## config.mk

```make
export PLATFORM = asap7
export DESIGN_NAME = imm_gen_pipe
export DESIGN_NICKNAME = d
export VERILOG_FILES = /design/src/rtl/imm_gen_pkg.sv /design/src/rtl/imm_skid_buf.sv /design/src/rtl/imm_gen_pipe.sv
export SDC_FILE = /design/constraint.sdc
export NUM_CORES = 1
export LEC_CHECK = 0
export ABC_AREA = 1
export BUFFER_PORTS_ARGS = -buffer_cell BUFx4_ASAP7_75t_R
export CAP_MARGIN = 10
export CORE_MARGIN = 0.75
export CORE_UTILIZATION = 52
export CORNER = BC
export DETAILED_ROUTE_END_ITERATION = 16
export PLACE_DENSITY_LB_ADDON = 0.1
export SLEW_MARGIN = 10
export SYNTH_ARGS = -nofsm -noshare
export SYNTH_HDL_FRONTEND = slang
export SYNTH_SLANG_ARGS = --single-unit
export TNS_END_PERCENT = 1
```

## constraint.sdc

```tcl
# times in ps, capacitances in fF
create_clock -name clk -period 310 [get_ports clk]
set_input_delay 15.5 -clock clk [delete_from_list [all_inputs] [get_ports clk]]
set_output_delay 15.5 -clock clk [all_outputs]
set_load 1 [all_outputs]
```

## src/rtl/imm_gen_pkg.sv

```systemverilog
// Shared types for the immediate generator: format enum, RV opcodes, buffered payload.
// Payload carries an optional branch/jump target when IMM_GEN_TARGET_EN is defined.
package imm_gen_pkg;

  localparam int MAX_XLEN = 64;

  typedef enum logic [2:0] {
    FMT_R   = 3'd0,
    FMT_I   = 3'd1,
    FMT_S   = 3'd2,
    FMT_B   = 3'd3,
    FMT_U   = 3'd4,
    FMT_J   = 3'd5,
    FMT_SH  = 3'd6,
    FMT_ILL = 3'd7
  } fmt_e;

  localparam logic [6:0] OPC_LOAD     = 7'b0000011;
  localparam logic [6:0] OPC_OP_IMM   = 7'b0010011;
  localparam logic [6:0] OPC_OP_IMM32 = 7'b0011011;
  localparam logic [6:0] OPC_JALR     = 7'b1100111;
  localparam logic [6:0] OPC_SYSTEM   = 7'b1110011;
  localparam logic [6:0] OPC_STORE    = 7'b0100011;
  localparam logic [6:0] OPC_BRANCH   = 7'b1100011;
  localparam logic [6:0] OPC_LUI      = 7'b0110111;
  localparam logic [6:0] OPC_AUIPC    = 7'b0010111;
  localparam logic [6:0] OPC_JAL      = 7'b1101111;
  localparam logic [6:0] OPC_OP       = 7'b0110011;
  localparam logic [6:0] OPC_OP32     = 7'b0111011;

  // Fields sized for the widest datapath; narrower builds leave the upper bits at zero.
  typedef struct packed {
    logic [MAX_XLEN-1:0] imm;
    fmt_e                fmt;
    logic [MAX_XLEN-1:0] pc;
    logic                illegal;
`ifdef IMM_GEN_TARGET_EN
    logic [MAX_XLEN-1:0] target;
`endif
  } imm_payload_t;

  function automatic logic is_shift(input logic [2:0] funct3);
    return (funct3 == 3'b001) || (funct3 == 3'b101);
  endfunction

endpackage

```

## src/rtl/imm_skid_buf.sv

```systemverilog
// Generic 2-entry valid/ready skid buffer: main register drives the output, skid absorbs
// one extra beat during a stall so in_ready stays a pure register output.
module imm_skid_buf #(
  parameter int W = 8
) (
  input  logic         clk,
  input  logic         reset,
  input  logic         flush,
  input  logic         in_valid,
  output logic         in_ready,
  input  logic [W-1:0] in_data,
  output logic         out_valid,
  input  logic         out_ready,
  output logic [W-1:0] out_data
);

  logic         main_vld_q, main_vld_d;
  logic         skid_vld_q, skid_vld_d;
  logic [W-1:0] main_q, main_d;
  logic [W-1:0] skid_q, skid_d;
  logic         push, pop;

  assign in_ready  = !skid_vld_q;
  assign out_valid = main_vld_q;
  assign out_data  = main_q;

  always_comb begin
    main_vld_d = main_vld_q;
    skid_vld_d = skid_vld_q;
    main_d     = main_q;
    skid_d     = skid_q;
    push       = in_valid && !skid_vld_q;
    pop        = main_vld_q && out_ready;
    if (flush) begin
      main_vld_d = 1'b0;
      skid_vld_d = 1'b0;
    end else begin
      if (pop) begin
        if (skid_vld_q) begin
          main_d     = skid_q;
          skid_vld_d = 1'b0;
        end else begin
          main_vld_d = 1'b0;
        end
      end
      // push implies skid empty, so it lands in main whenever main is free after this cycle
      if (push) begin
        if (!main_vld_q || pop) begin
          main_vld_d = 1'b1;
          main_d     = in_data;
        end else begin
          skid_vld_d = 1'b1;
          skid_d     = in_data;
        end
      end
    end
  end

  always_ff @(posedge clk or posedge reset) begin
    if (reset) begin
      main_vld_q <= 1'b0;
      skid_vld_q <= 1'b0;
      main_q     <= '0;
      skid_q     <= '0;
    end else begin
      main_vld_q <= main_vld_d;
      skid_vld_q <= skid_vld_d;
      main_q     <= main_d;
      skid_q     <= skid_d;
    end
  end

endmodule

```

## src/rtl/imm_gen_pipe.sv

```systemverilog
// Registered RV32/RV64 immediate generator: opcode-driven decode into a 2-entry skid buffer,
// plus a saturating illegal-opcode counter. IMM_GEN_TARGET_EN adds out_target (pc+imm).
module imm_gen_pipe
  import imm_gen_pkg::*;
#(
  parameter int XLEN      = 32,
  parameter int ILL_CNT_W = 16
) (
  input  logic                 clk,
  input  logic                 reset,
  input  logic                 flush,
  input  logic                 in_valid,
  output logic                 in_ready,
  input  logic [31:0]          in_instr,
  input  logic [XLEN-1:0]      in_pc,
  output logic                 out_valid,
  input  logic                 out_ready,
  output logic [XLEN-1:0]      out_imm,
  output logic [2:0]           out_fmt,
  output logic [XLEN-1:0]      out_pc,
  output logic                 out_illegal,
`ifdef IMM_GEN_TARGET_EN
  output logic [XLEN-1:0]      out_target,
`endif
  output logic [ILL_CNT_W-1:0] ill_count
);

  localparam bit RV64 = (XLEN == 64);

  logic [6:0]           opc;
  logic [2:0]           f3;
  logic [MAX_XLEN-1:0]  imm64;
  fmt_e                 fmt;
  logic                 ill;
  imm_payload_t         pay_in, pay_out;
  logic [ILL_CNT_W-1:0] ill_cnt_q, ill_cnt_d;

  assign opc = in_instr[6:0];
  assign f3  = in_instr[14:12];

  always_comb begin
    imm64 = '0;
    fmt   = FMT_ILL;
    ill   = 1'b1;
    case (opc)
      OPC_LOAD, OPC_JALR, OPC_SYSTEM: begin
        imm64 = {{52{in_instr[31]}}, in_instr[31:20]};
        fmt   = FMT_I;
        ill   = 1'b0;
      end
      OPC_OP_IMM: begin
        ill = 1'b0;
        if (is_shift(f3)) begin
          fmt   = FMT_SH;
          imm64 = RV64 ? {58'b0, in_instr[25:20]} : {59'b0, in_instr[24:20]};
        end else begin
          fmt   = FMT_I;
          imm64 = {{52{in_instr[31]}}, in_instr[31:20]};
        end
      end
      OPC_OP_IMM32: if (RV64) begin
        ill = 1'b0;
        if (is_shift(f3)) begin
          fmt   = FMT_SH;
          imm64 = {59'b0, in_instr[24:20]};
        end else begin
          fmt   = FMT_I;
          imm64 = {{52{in_instr[31]}}, in_instr[31:20]};
        end
      end
      OPC_STORE: begin
        imm64 = {{52{in_instr[31]}}, in_instr[31:25], in_instr[11:7]};
        fmt   = FMT_S;
        ill   = 1'b0;
      end
      OPC_BRANCH: begin
        imm64 = {{52{in_instr[31]}}, in_instr[7], in_instr[30:25], in_instr[11:8], 1'b0};
        fmt   = FMT_B;
        ill   = 1'b0;
      end
      OPC_LUI, OPC_AUIPC: begin
        imm64 = {{32{in_instr[31]}}, in_instr[31:12], 12'b0};
        fmt   = FMT_U;
        ill   = 1'b0;
      end
      OPC_JAL: begin
        imm64 = {{44{in_instr[31]}}, in_instr[19:12], in_instr[20], in_instr[30:21], 1'b0};
        fmt   = FMT_J;
        ill   = 1'b0;
      end
      OPC_OP: begin
        fmt = FMT_R;
        ill = 1'b0;
      end
      OPC_OP32: if (RV64) begin
        fmt = FMT_R;
        ill = 1'b0;
      end
      default: ;
    endcase
  end

  always_comb begin
    pay_in         = '0;
    pay_in.imm     = MAX_XLEN'(imm64[XLEN-1:0]);
    pay_in.fmt     = fmt;
    pay_in.pc      = MAX_XLEN'(in_pc);
    pay_in.illegal = ill;
`ifdef IMM_GEN_TARGET_EN
    if (fmt == FMT_B || fmt == FMT_J || opc == OPC_AUIPC)
      pay_in.target = MAX_XLEN'(in_pc + imm64[XLEN-1:0]);
`endif
  end

  imm_skid_buf #(.W($bits(imm_payload_t))) u_skid (
    .clk       (clk),
    .reset     (reset),
    .flush     (flush),
    .in_valid  (in_valid),
    .in_ready  (in_ready),
    .in_data   (pay_in),
    .out_valid (out_valid),
    .out_ready (out_ready),
    .out_data  (pay_out)
  );

  assign out_imm     = pay_out.imm[XLEN-1:0];
  assign out_fmt     = pay_out.fmt;
  assign out_pc      = pay_out.pc[XLEN-1:0];
  assign out_illegal = pay_out.illegal;
`ifdef IMM_GEN_TARGET_EN
  assign out_target  = pay_out.target[XLEN-1:0];
`endif

  // Upper payload/decode bits are structurally zero or unused in a 32-bit build.
  generate if (XLEN < MAX_XLEN) begin : g_unused
    logic unused_hi;
`ifdef IMM_GEN_TARGET_EN
    assign unused_hi = ^{imm64[MAX_XLEN-1:XLEN], pay_out.imm[MAX_XLEN-1:XLEN],
                         pay_out.pc[MAX_XLEN-1:XLEN], pay_out.target[MAX_XLEN-1:XLEN]};
`else
    assign unused_hi = ^{imm64[MAX_XLEN-1:XLEN], pay_out.imm[MAX_XLEN-1:XLEN],
                         pay_out.pc[MAX_XLEN-1:XLEN]};
`endif
  end endgenerate

  always_comb begin
    ill_cnt_d = ill_cnt_q;
    if (out_valid && out_ready && pay_out.illegal && ill_cnt_q != {ILL_CNT_W{1'b1}})
      ill_cnt_d = ill_cnt_q + 1'b1;
  end

  always_ff @(posedge clk or posedge reset) begin
    if (reset) ill_cnt_q <= '0;
    else       ill_cnt_q <= ill_cnt_d;
  end

  assign ill_count = ill_cnt_q;

endmodule

```

Word-level counts from Yosys, hierarchy flattened:

Index checks and enable logic that the tools add are counted.

* output and inout bits: 86
* latch bits: 0
* memories kept: 0
* bits in read-only memories: 0
* bits in writable memories: 0
* register bits after elaboration: 218

* order comparisons: 0
* shifts and indexed selects: 0
* reduce and logical (&&, ||, !) cells: 12
* divide/modulo/power cells: 0
* $mul: 0
* add/subtract/negate cells: 1
* multiplexer cells: 18
* equal/unequal tests: 13
* bitwise gates (word level): 2

Operators by type and width (count)
* 132-bit 2-to-1 mux: 4
* 32-bit one-hot mux with 6 select lines: 1
* 32-bit 2-to-1 mux: 1
* 7-bit == test, second input constant: 4
* 7-bit by 6-bit == test with 1-bit output, second input constant: 3
* 3-bit one-hot mux with 7 select lines: 1
* 16-bit by 1-bit adder with 16-bit output, second input constant: 1
* 16-bit inequality test, second input constant: 1
* 7-bit by 5-bit == test with 1-bit output, second input constant: 2
* 1-bit 2-to-1 mux: 10
* 10-bit OR reduction: 1
* 7-bit by 2-bit == test with 1-bit output, second input constant: 1
* 1-bit logical AND: 4
* 3-bit by 1-bit == test with 1-bit output, second input constant: 1
* 3-bit == test, second input constant: 1
* 3-bit 2-to-1 mux: 1
* 3-bit AND reduction: 1
* 3-bit OR reduction: 1
* 1-bit zero test: 2
* 1-bit logical OR: 2
* 1-bit inverter: 2
* 2-bit OR reduction: 1

Longest topological paths before layout:

Gate-level depths: netlist of the first run.

* depth after elaboration: 6
* depth in mapped cells: 11

By module:

A second synthesis of the first run with hierarchy kept.

* cell total of the unflattened synthesis: 1537
* area total of the unflattened synthesis: 219.764 sq um

By module, submodules not included
* imm_skid_buf: seq. area each 100.835 sq um, times used 1, cells each 1292, area each 191.421 sq um
* imm_gen_pipe: seq. area each 6.065 sq um, times used 1, cells each 245, area each 28.344 sq um

Worst setup path after synthesis of the first run:

Ideal clock, no wire load.

* path kind: reg2reg
* start point: reg ill_cnt_q[0], in the netlist ill_count[0]
* end point: reg ill_cnt_q[4], in the netlist ill_count[4]
* required time: 303.8 ps
* arrival time: 209.2 ps
* period minus slack after synthesis: 215.4 ps
* slack: 94.6 ps
* cell stages (with the launch flop): 12
* cell sequence: DFFASRHQNx1 NOR2x2 NAND2x2 NOR2x2 NAND2x2 NOR2x2 NAND3x2 OAI21x1 BUFx6f BUFx12f NAND2x1 OAI21x1

* longest elaborated chain between the ends: 2
* elaborated cells between the ends (all ways): 3
* classes of those cells: add/sub (1); eq/ne (1); reduce/logical (1)

Ends and longest elaborated chain
* start: declaration: RTL line imm_gen_pipe.sv:36 `logic [ILL_CNT_W-1:0] ill_cnt_q, ill_cnt_d;`
* start signal: assignment: RTL line imm_gen_pipe.sv:155 `else ill_cnt_q <= ill_cnt_d;`
* branches (longest 2 deep; another with 16-bit by 1-bit adder with 16-bit output)

Several ways; the timed one is not identified.
A chain may end at the register's enable or synchronous reset.

Worst setup path after layout of the first run:

* start point: reg u_skid.main_vld_q, in the netlist u_skid.out_valid
* end point: reg u_skid.skid_q[68]

* longest elaborated chain between the ends: 4
* elaborated cells between the ends (all ways): 5
* classes of those cells: bitwise (1); reduce/logical (4)

Ends and longest elaborated chain
* start: declaration: RTL line imm_skid_buf.sv:17 `logic main_vld_q, main_vld_d;`
* start signal: assignment: RTL line imm_skid_buf.sv:66 `main_vld_q <= main_vld_d;`
* 1-bit zero test / 1-bit logical AND (equally long branches): RTL line imm_skid_buf.sv:48, imm_skid_buf.sv:33
* 1-bit logical OR *: RTL line imm_skid_buf.sv:48 `if (!main_vld_q || pop) begin`
* 1-bit inverter (no line) *
* 3-bit AND reduction (no line) *
* end signal: assignment: RTL line imm_skid_buf.sv:69 `skid_q <= skid_d;`
* end: declaration: RTL line imm_skid_buf.sv:20 `logic [W-1:0] skid_q, skid_d;`

Every way passes the cells marked *; elsewhere a longest branch is shown, timed or not.

==> results.json, run 1 <==
{
  "run_status": "complete, no violations",
  "hold_buffers": 116,
  "min_to": "u_skid.out_data[81]",
  "antennaDiodeCount": 0,
  "vias_per_cell": 6.483,
  "reg2reg_to": "u_skid.skid_q[68]",
  "place.gp.congestion": 0.5578,
  "finalPower_mw": 2.241,
  "nNetsFinal": 1379,
  "netlist.area_leader.share": 0.4631,
  "yosys.cell_types.count": 35,
  "hold_path_class": "in -> reg",
  "grtUsageTotal": 0.1121,
  "period_share": 0.8582,
  "vias": 9316,
  "slew_violations": 0,
  "drtIter0Drc": 197,
  "drc_errors": 0,
  "io_pins": 155,
  "dpl-instance-area_um2": 148.9,
  "cp_data_required_time_ps": 357,
  "start_kind": "flop",
  "period_minus_slack_ps": 266.1,
  "grt-ovfl-total": 0,
  "postCtsSetupRepairBufs": 0,
  "rr_startpoint": "u_skid.out_valid",
  "hold_viol_final": 0,
  "final_cells": 1437,
  "leakagePower_nw": 83.30,
  "cap_violations": 0,
  "synth_top_area_cell": "DFFASRHQNx1",
  "core_area_um2": 239.3,
  "dp_cells": 1286,
  "clk_pin_slew_ps": 12,
  "grt_max_degree": 64,
  "wirelength_mm": 2.585,
  "setup_tns_ps": 0,
  "die_area_um2": 291.4,
  "start_util": 0.5267,
  "rows": 57,
  "cts_tree": "built",
  "ff2ff_path_depth": 9,
  "tightest_slew_ps": 156.3,
  "critical_path_class": "reg -> reg",
  "endpoint_kind": "flop",
  "antenna_left": 0,
  "ys_ff_latch": 154,
  "ys_seq_area_frac": 0.4631,
  "clock_sinks": 154,
  "r2r_slack_ps": 44,
  "synth_area_leaders": "DFFASRHQNx1, AO21x1, NAND2x1",
  "fin_worst_skew_ps": 4.027,
  "grt_pass1_wl_mm": 4.228,
  "drt_pass1_iterations": 4,
  "setup_viol": 0,
  "stdcell_area_um2": 162.7,
  "drive_above_1_share": 0.3205,
  "clk_latency_ps": 62,
  "area_delta_synth_final_pct": 29.05,
  "cts_buffers": 17,
  "dp_hpwl_mm": 1.758,
  "max_freq_mhz": 3759,
  "cts_max_level": 4,
  "relSlewSlack": 0.5115,
  "cts_root_buf": "BUFx4",
  "worstPathArrival_ps": 313,
  "ir_drop_uv": 4602,
  "die_w_um": 17.07,
  "hold_path_depth": 6,
  "syn_avg_cell_area_um2": 0.1392,
  "cts_resized": 0,
  "synth-warning-count": 1,
  "wl_per_cell_um": 1.799,
  "die-height_um": 17.07,
  "clockBufferDepth": 2,
  "portBuffers": 154,
  "syn_area_um2": 126.1,
  "crit_fanout": 42,
  "grt_pass1_vias": 8709,
  "p_per_area_nw_per_um2": 13780,
  "syn_inst": 906,
  "rsz0062_at_grt": "false",
  "hp-start": "in_instr[13]"
}
power by group:
| part | internal (mW) | switching [mW] |
|---|---|---|
| Clock | 0.372 | 0.319 |
| Sequential | 0.796 | 0.0802 |
| Combinational | 0.360 | 0.314 |
cell usage after synthesis:
cell type,count
AOI21x1,15
OR4x1,1
NAND2x1,94
BUFx4f,1
AO32x1,25
OR2x2,3
OA21x2,19
AO221x1,7
OAI21x1,60
AO21x1,110
NOR2x1,72
TIEHIx1,1
BUFx3,11
BUFx6f,2
XNOR2x2,1
INVx4,1
DFFASRHQNx1,154
OR3x1,1
AND4x2,1
NOR3x1,5
AOI22x1,6
AOI211x1,1
INVx2,11
OA211x2,1
NAND2x2,7
XOR2x2,12
NAND3x2,1
BUFx2,43
AND3x1,40
NOR2x2,5
BUFx12f,2
AND2x2,36
INVx3,1
INVx1,131
NAND3x1,25
logic make-up (layout without fill, tap and decap cells):
kind of cell / after synthesis / in the layout / synth area share
compound gates: 244 / 244 / 0.2016
xor+xnor: 13 / 13 / 0.01654
buf+inv: 203 / 467 / 0.09171
flops: 154 / 154 / 0.4631
other cells: 1 / 154 / 0.0003469
simple gates: 291 / 291 / 0.2268
sequential cells by signal (all words and copies together), names as in the netlist:
signal,flops
u_skid.skid_vld_q,1
u_skid.out_valid,1
u_skid.out_data,68
u_skid.skid_q,68
ill_count,16
critical path, stage by stage, from the launching register on:
cell and delay, ps:
DFFASRHQNx1 52, INVx4 11, NAND2x2 8, BUFx3 24, NOR2x1 16, AND2x2 21, INVx3 25, AND2x2 35
AOI21x1 9, BUFx2 16
area by class of cell:
class | count | area (um2)
Timing Repair Buffer | 291 | 26.43
Tie cell | 154 | 6.736
Tap cell | 114 | 3.324
Multi-Input combinational cell | 548 | 56.10
Clock inverter | 11 | 1.239
Fill cell | 1301 | 76.65
Clock buffer | 21 | 3.922
Sequential cell | 154 | 58.38
Inverter | 144 | 6.561
metal layers:
| metal | vias to the layer above | share of wire | global-route usage | routed length [um] |
|---|---|---|---|---|
| M7 | - | 0 | 0 | 0 |
| M6 | 0 | 0 | 0 | 0 |
| M5 | 0 | 0.025 | 0.02286 | 64 |
| M4 | 86 | 0.096 | 0.02670 | 248 |
| M3 | 545 | 0.50 | 0.2344 | 1302 |
| M2 | 5115 | 0.38 | 0.2653 | 970 |
| M1 | 3570 | - | - | - |
how the worst max path moves through the flow:
stage	cells after the start	start	end
4_1_cts	10	ill_count[0]	ill_count[11]
6_report	9	u_skid.out_valid	u_skid.skid_q[68]
2_1_floorplan	1	reset	ill_count[0]
5_1_grt	9	u_skid.out_valid	u_skid.skid_q[68]
3_5_place_dp	10	ill_count[0]	ill_count[11]
3_3_place_gp	10	ill_count[0]	ill_count[11]
metrics by stage:
stage | hold slack [ps] | worst slack [ps] | util
finish | 1.993 | 43.95 | 0.6798
global route | 0.3257 | 44.70 | 0.6798
CTS | 0.001311 | 61.15 | 0.6789
detailed placement | 38.07 | 62.89 | 0.6220
global placement | 37.87 | 67.34 | 0.6220
floorplan | 18.42 | 5.806 | -
cell usage in the layout, fill, tap and decap left out, types with 4 or more instances in the layout:
cell / instances
AOI22x1: 6
INVx5: 5
XOR2x2: 12
AO32x1: 25
NOR2x1: 72
BUFx3: 10
AOI21x1: 15
NOR2x2: 5
NAND2x2: 7
BUFx4: 155
DFFASRHQNx1: 154
AND2x2: 36
INVx3: 4
NAND2x1: 94
TIEHIx1: 154
BUFx10: 16
AO21x1: 109
BUFx2: 121
OAI21x1: 60
INVx2: 11
AO221x1: 7
NAND3x1: 25
BUFx6f: 8
AND3x1: 40
NOR3x1: 5
OA21x2: 19
INVx1: 130
INVx4: 4
Note: power is estimated with default switching activity, not from simulation.
==> inputs of run 2 (changes only) <==
- MAX_ROUTING_LAYER: not set -> M5
==> run 2 against run 1 <==
Count of clock-buffer cells in the layout unchanged. Highest routed layer unchanged. Cell area about the same. Fmax is 6.0% higher. Routed wire length fell by 1.5%. Largest cell class unchanged. Final cell count is 0.21% higher. Combinational power about the same. Sequential power about the same. Clock power grew 0.6%. Sequential cell count unchanged. Via count shrank 0.86%. Critical path type unchanged. Sequential share of layout area is essentially flat.
==> results.json, run 2 (same netlist as run 1, synthesis figures left out) <==
{
  "run_status": "complete, no violations",
  "endpoint_kind": "flop",
  "slew_violations": 0,
  "utilization": 0.6802,
  "timing.hold.ws_ps": 1.560,
  "postCtsSetupRepairBufs": 0,
  "portBuffers": 154,
  "pre_cts_ws_ps": 63.47,
  "start_util": 0.5267,
  "grt_max_degree": 64,
  "period_share": 0.8098,
  "grt-ovfl-total": 0,
  "vias": 9236,
  "hold_path_depth": 5,
  "vias_per_cell": 6.414,
  "cp_data_required_time_ps": 357,
  "die-height_um": 17.07,
  "power_frac_comb": 0.300,
  "wl_m3_mm": 1.263,
  "final_common_cell": "BUFx4",
  "cts_root_buf": "BUFx4",
  "cts_buffers": 17,
  "worstPathArrival_ps": 298,
  "wl_m2_um": 959,
  "swShare": 0.3148,
  "critPathMaxStageDelay_ps": 52,
  "tightest_slew_ps": 154.9,
  "antenna_left": 0,
  "clock_sinks": 154,
  "cp_num_cells": 9,
  "relSlewSlack": 0.5160,
  "fin_worst_skew_ps": 3.868,
  "critical_path_class": "reg -> reg",
  "grtUsageTotal": 0.1433,
  "period_minus_slack_ps": 251.1,
  "power_switching_uw": 707.3,
  "grt_pass1_vias": 8630,
  "crit_slowest_cell": "DFFASRHQNx1",
  "hold_path_class": "in -> reg",
  "cp_cell_sequence": "INVx4, NAND2x2, BUFx3, NOR2x1, AND2x2, INVx3, AND2x2, AOI21x1, BUFx2",
  "area_delta_synth_final_pct": 29.13,
  "start_kind": "flop",
  "cts_max_level": 4,
  "ir_drop_uv": 5704,
  "final_cell_mix": "BUFx4, DFFASRHQNx1, TIEHIx1",
  "dp_hpwl_mm": 1.730,
  "clockBufferDepth": 2,
  "pwr-share-seq": 0.390,
  "clk_pin_slew_ps": 13,
  "dr_wl_m4_um": 248,
  "crit_fanout": 42,
  "grt_pass1_wl_mm": 4.146,
  "cap_violations": 0,
  "place.gp.congestion": 0.5777,
  "dp_cells": 1286,
  "cts_resized": 0,
  "finalPower_mw": 2.246,
  "final_cells": 1440,
  "max_freq_mhz": 3983,
  "cp_num_buf_inv": 4,
  "stdcell_area_um2": 162.8,
  "cp_top_family": "buffers and inverters",
  "drive_above_1_share": 0.3220,
  "clk_latency_ps": 62,
  "nNetsFinal": 1382,
  "leakagePower_nw": 83.53,
  "die_w_um": 17.07,
  "p_per_area_nw_per_um2": 13800,
  "drt_pass1_iterations": 4,
  "core_area_um2": 239.3,
  "p_int_mw": 1.539,
  "rows": 57,
  "wl_per_cell_um": 1.767,
  "p_clk_frac": 0.310,
  "drc_errors": 0,
  "ff2ff_path_depth": 9,
  "dpl-instance-area_um2": 148.9,
  "rsz0062_at_grt": "false",
  "setup_tns_ps": 0,
  "cts_tree": "built",
  "drtIter0Drc": 229,
  "setup_viol": 0,
  "antennaDiodeCount": 0,
  "setup_ws_ps": 58.95,
  "path_common_cell": "AND2x2",
  "io_pins": 155,
  "wirelength_mm": 2.545,
  "die_area_um2": 291.4,
  "hold_viol_final": 0
}
## run 2: worst reg2reg max path, delay by kind of cell, from the launching register on
kind / cells / stage delay (ps)
AOI/OAI and AO/OA: 1 / 9
buffers and inverters: 4 / 82
DFF: 1 / 52
and+or+nand+nor: 4 / 94
## run 2: final timing paths
check / slack (ps) / from / end
min in group asynchronous: 6 / reset / u_skid.out_data[70]
worst max register to register: 59 / u_skid.out_valid / u_skid.skid_q[68]
worst max-delay path: 59 / u_skid.out_valid / u_skid.skid_q[68]
worst min-delay path: 2 / in_instr[12] / u_skid.skid_q[80]
worst min register to register: 38 / u_skid.skid_q[71] / u_skid.skid_q[71]
max in group asynchronous: 200 / reset / u_skid.skid_q[24]
## run 2: cell type report
class                      count  area, um2
fill                        1305      76.55
sequential                   154      58.38
multi-input combinational    548      56.10
timing repair buffer         294      26.65
tie                          154      6.736
inverter                     144      6.561
clock buffer                  21      4.024
tap                          114      3.324
clock inverter                11      1.021
## run 2: what timing repair did
action / 4_1_cts / 5_1_grt
hold buffers: 119 / 3
endpoints found under the setup margin: 0 / 0
hold endpoints to repair: 179 / 8
## run 2: power by group through the flow
stage	Combinational (mW)	Clock, mW	Sequential (mW)
floorplan	0.445	0	0.888
global placement	0.634	0	0.888
detailed placement	0.637	0	0.890
finish	0.674	0.695	0.877
global route	0.709	0.728	0.884
CTS	0.676	0.704	0.878
## run 2: layer usage
| metal | GRT usage | part of all wire |
|---|---|---|
| M2 | 0.2645 | 0.38 |
| M3 | 0.2245 | 0.50 |
| M4 | 0.02574 | 0.097 |
| M5 | 0.02485 | 0.029 |
| M6 | - | 0 |
| M7 | - | 0 |
==> inputs of run 3 (changes only) <==
- CORE_UTILIZATION: 52 -> 58
- clock period: 310 -> 250 ps (I/O delays scaled with it)
==> run 3 against run 2 <==
Global-route usage grew 2.3 points. Final cell count grew 2.6%. Register-to-register slack got worse by 42 ps. Critical path depth shrank 1. Largest power group unchanged.
==> results.json, run 3 (same netlist as run 1, synthesis figures left out) <==
{
  "tightest_slew_ps": 123.4,
  "clk_pin_slew_ps": 14,
  "rsz0062_at_grt": "false",
  "setup_ws_ps": 16.78,
  "dr_wl_m4_um": 278,
  "die-height_um": 16.24,
  "wl_m3_mm": 1.385,
  "setup_tns_ps": 0,
  "core_area_um2": 214.2,
  "period_share": 0.9329,
  "grt_pass1_vias": 9150,
  "vias": 9754,
  "slew_violations": 0,
  "die_w_um": 16.24,
  "power_frac_comb": 0.305,
  "cp_data_required_time_ps": 299,
  "antenna_left": 0,
  "portBuffers": 154,
  "wl_per_cell_um": 1.826,
  "drive_above_1_share": 0.3438,
  "dpl-instance-area_um2": 149.3,
  "die_area_um2": 263.8,
  "swShare": 0.3240,
  "grt-ovfl-total": 0,
  "worstPathArrival_ps": 282,
  "io_pins": 155,
  "final_cells": 1478,
  "leakagePower_nw": 86.62,
  "area_delta_synth_final_pct": 32.14,
  "postCtsSetupRepairBufs": 0,
  "drc_errors": 0,
  "timing.hold.ws_ps": 2.150,
  "hold_path_class": "in -> reg",
  "cts_buffers": 17,
  "crit_fanout": 42,
  "period_minus_slack_ps": 233.2,
  "rows": 54,
  "p_clk_frac": 0.311,
  "fin_worst_skew_ps": 5.062,
  "cts_tree": "built",
  "final_common_cell": "BUFx2",
  "relSlewSlack": 0.6143,
  "wirelength_mm": 2.699,
  "grt_max_degree": 58,
  "max_freq_mhz": 4288,
  "pre_cts_ws_ps": 21.20,
  "p_int_mw": 1.906,
  "p_per_area_nw_per_um2": 16930,
  "dp_cells": 1287,
  "start_kind": "flop",
  "stdcell_area_um2": 166.6,
  "clock_sinks": 154,
  "critical_path_class": "reg -> reg",
  "cap_violations": 0,
  "drtIter0Drc": 140,
  "cts_root_buf": "BUFx4",
  "run_status": "complete, no violations",
  "grtUsageTotal": 0.1663,
  "place.gp.congestion": 0.6060,
  "vias_per_cell": 6.599,
  "clockBufferDepth": 2,
  "hold_viol_final": 0,
  "grt_pass1_wl_mm": 4.374,
  "drt_pass1_iterations": 4,
  "ir_drop_uv": 7171,
  "dp_hpwl_mm": 1.776,
  "nNetsFinal": 1426,
  "endpoint_kind": "flop",
  "final_cell_mix": "BUFx2, BUFx4, DFFASRHQNx1, TIEHIx1, INVx1",
  "antennaDiodeCount": 0,
  "wl_m2_um": 945,
  "start_util": 0.5887,
  "pwr-share-seq": 0.384,
  "cts_max_level": 4,
  "clk_latency_ps": 63,
  "power_switching_uw": 913.4,
  "setup_viol": 0
}
-- run 3: critical path, stage by stage, from the launching register on --
cell	delay, ps
DFFASRHQNx1	52
INVx4	11
NAND2x2	9
NOR2x1	10
AND2x2	29
INVx3	34
AND2x2	33
AOI21x1	9
BUFx2	16
-- run 3: area by class of cell --
cell class,instances,area (um2)
Fill cell,1065,47.56
Clock inverter,13,1.925
Sequential cell,154,58.38
Timing Repair Buffer,338,29.96
Clock buffer,19,3.776
Tap cell,108,3.149
Inverter,144,6.561
Multi-Input combinational cell,548,56.10
Tie cell,154,6.736
-- run 3: power groups by stage --
stage / Clock (mW) / Combinational [mW] / Sequential (mW)
floorplan: 0 / 0.552 / 1.10
global placement: 0 / 0.793 / 1.10
detailed placement: 0 / 0.799 / 1.10
CTS: 0.880 / 0.855 / 1.08
global route: 0.907 / 0.901 / 1.09
finish: 0.877 / 0.859 / 1.08
-- run 3: routing by layer --
metal | up-vias | GRT usage | share of wire
M1 | 3664 | - | -
M2 | 5301 | 0.2995 | 0.35
M3 | 679 | 0.2650 | 0.51
M4 | 110 | 0.02999 | 0.10
M5 | 0 | 0.03025 | 0.033
M6 | 0 | - | 0
M7 | - | - | 0
-- run 3: repair_timing --
action / in CTS / in global routing
hold buffers: 155 / 4
hold endpoints to repair: 176 / 5
resized for setup: 0 / 0
-- run 3: final timing paths --
path / cells past startpoint / from / slack [ps] / end
max reg2reg: 8 / u_skid.out_valid / 17 / u_skid.skid_q[68]
max in group asynchronous: 6 / reset / 166 / u_skid.out_data[23]
min in group asynchronous: 5 / reset / 2 / u_skid.skid_q[4]
max: 8 / u_skid.out_valid / 17 / u_skid.skid_q[68]
min reg2reg: 1 / u_skid.skid_q[91] / 38 / u_skid.skid_q[91]
min: 5 / in_instr[21] / 2 / u_skid.skid_q[89]
-- run 3: stage by stage --
stage                     power, mW  utilization
final                         2.820       0.7779
after global routing          2.900       0.7779
after CTS                     2.819       0.7766
after detailed placement      1.900       0.6972
after global placement        1.891       0.6972
after floorplan               1.648            -
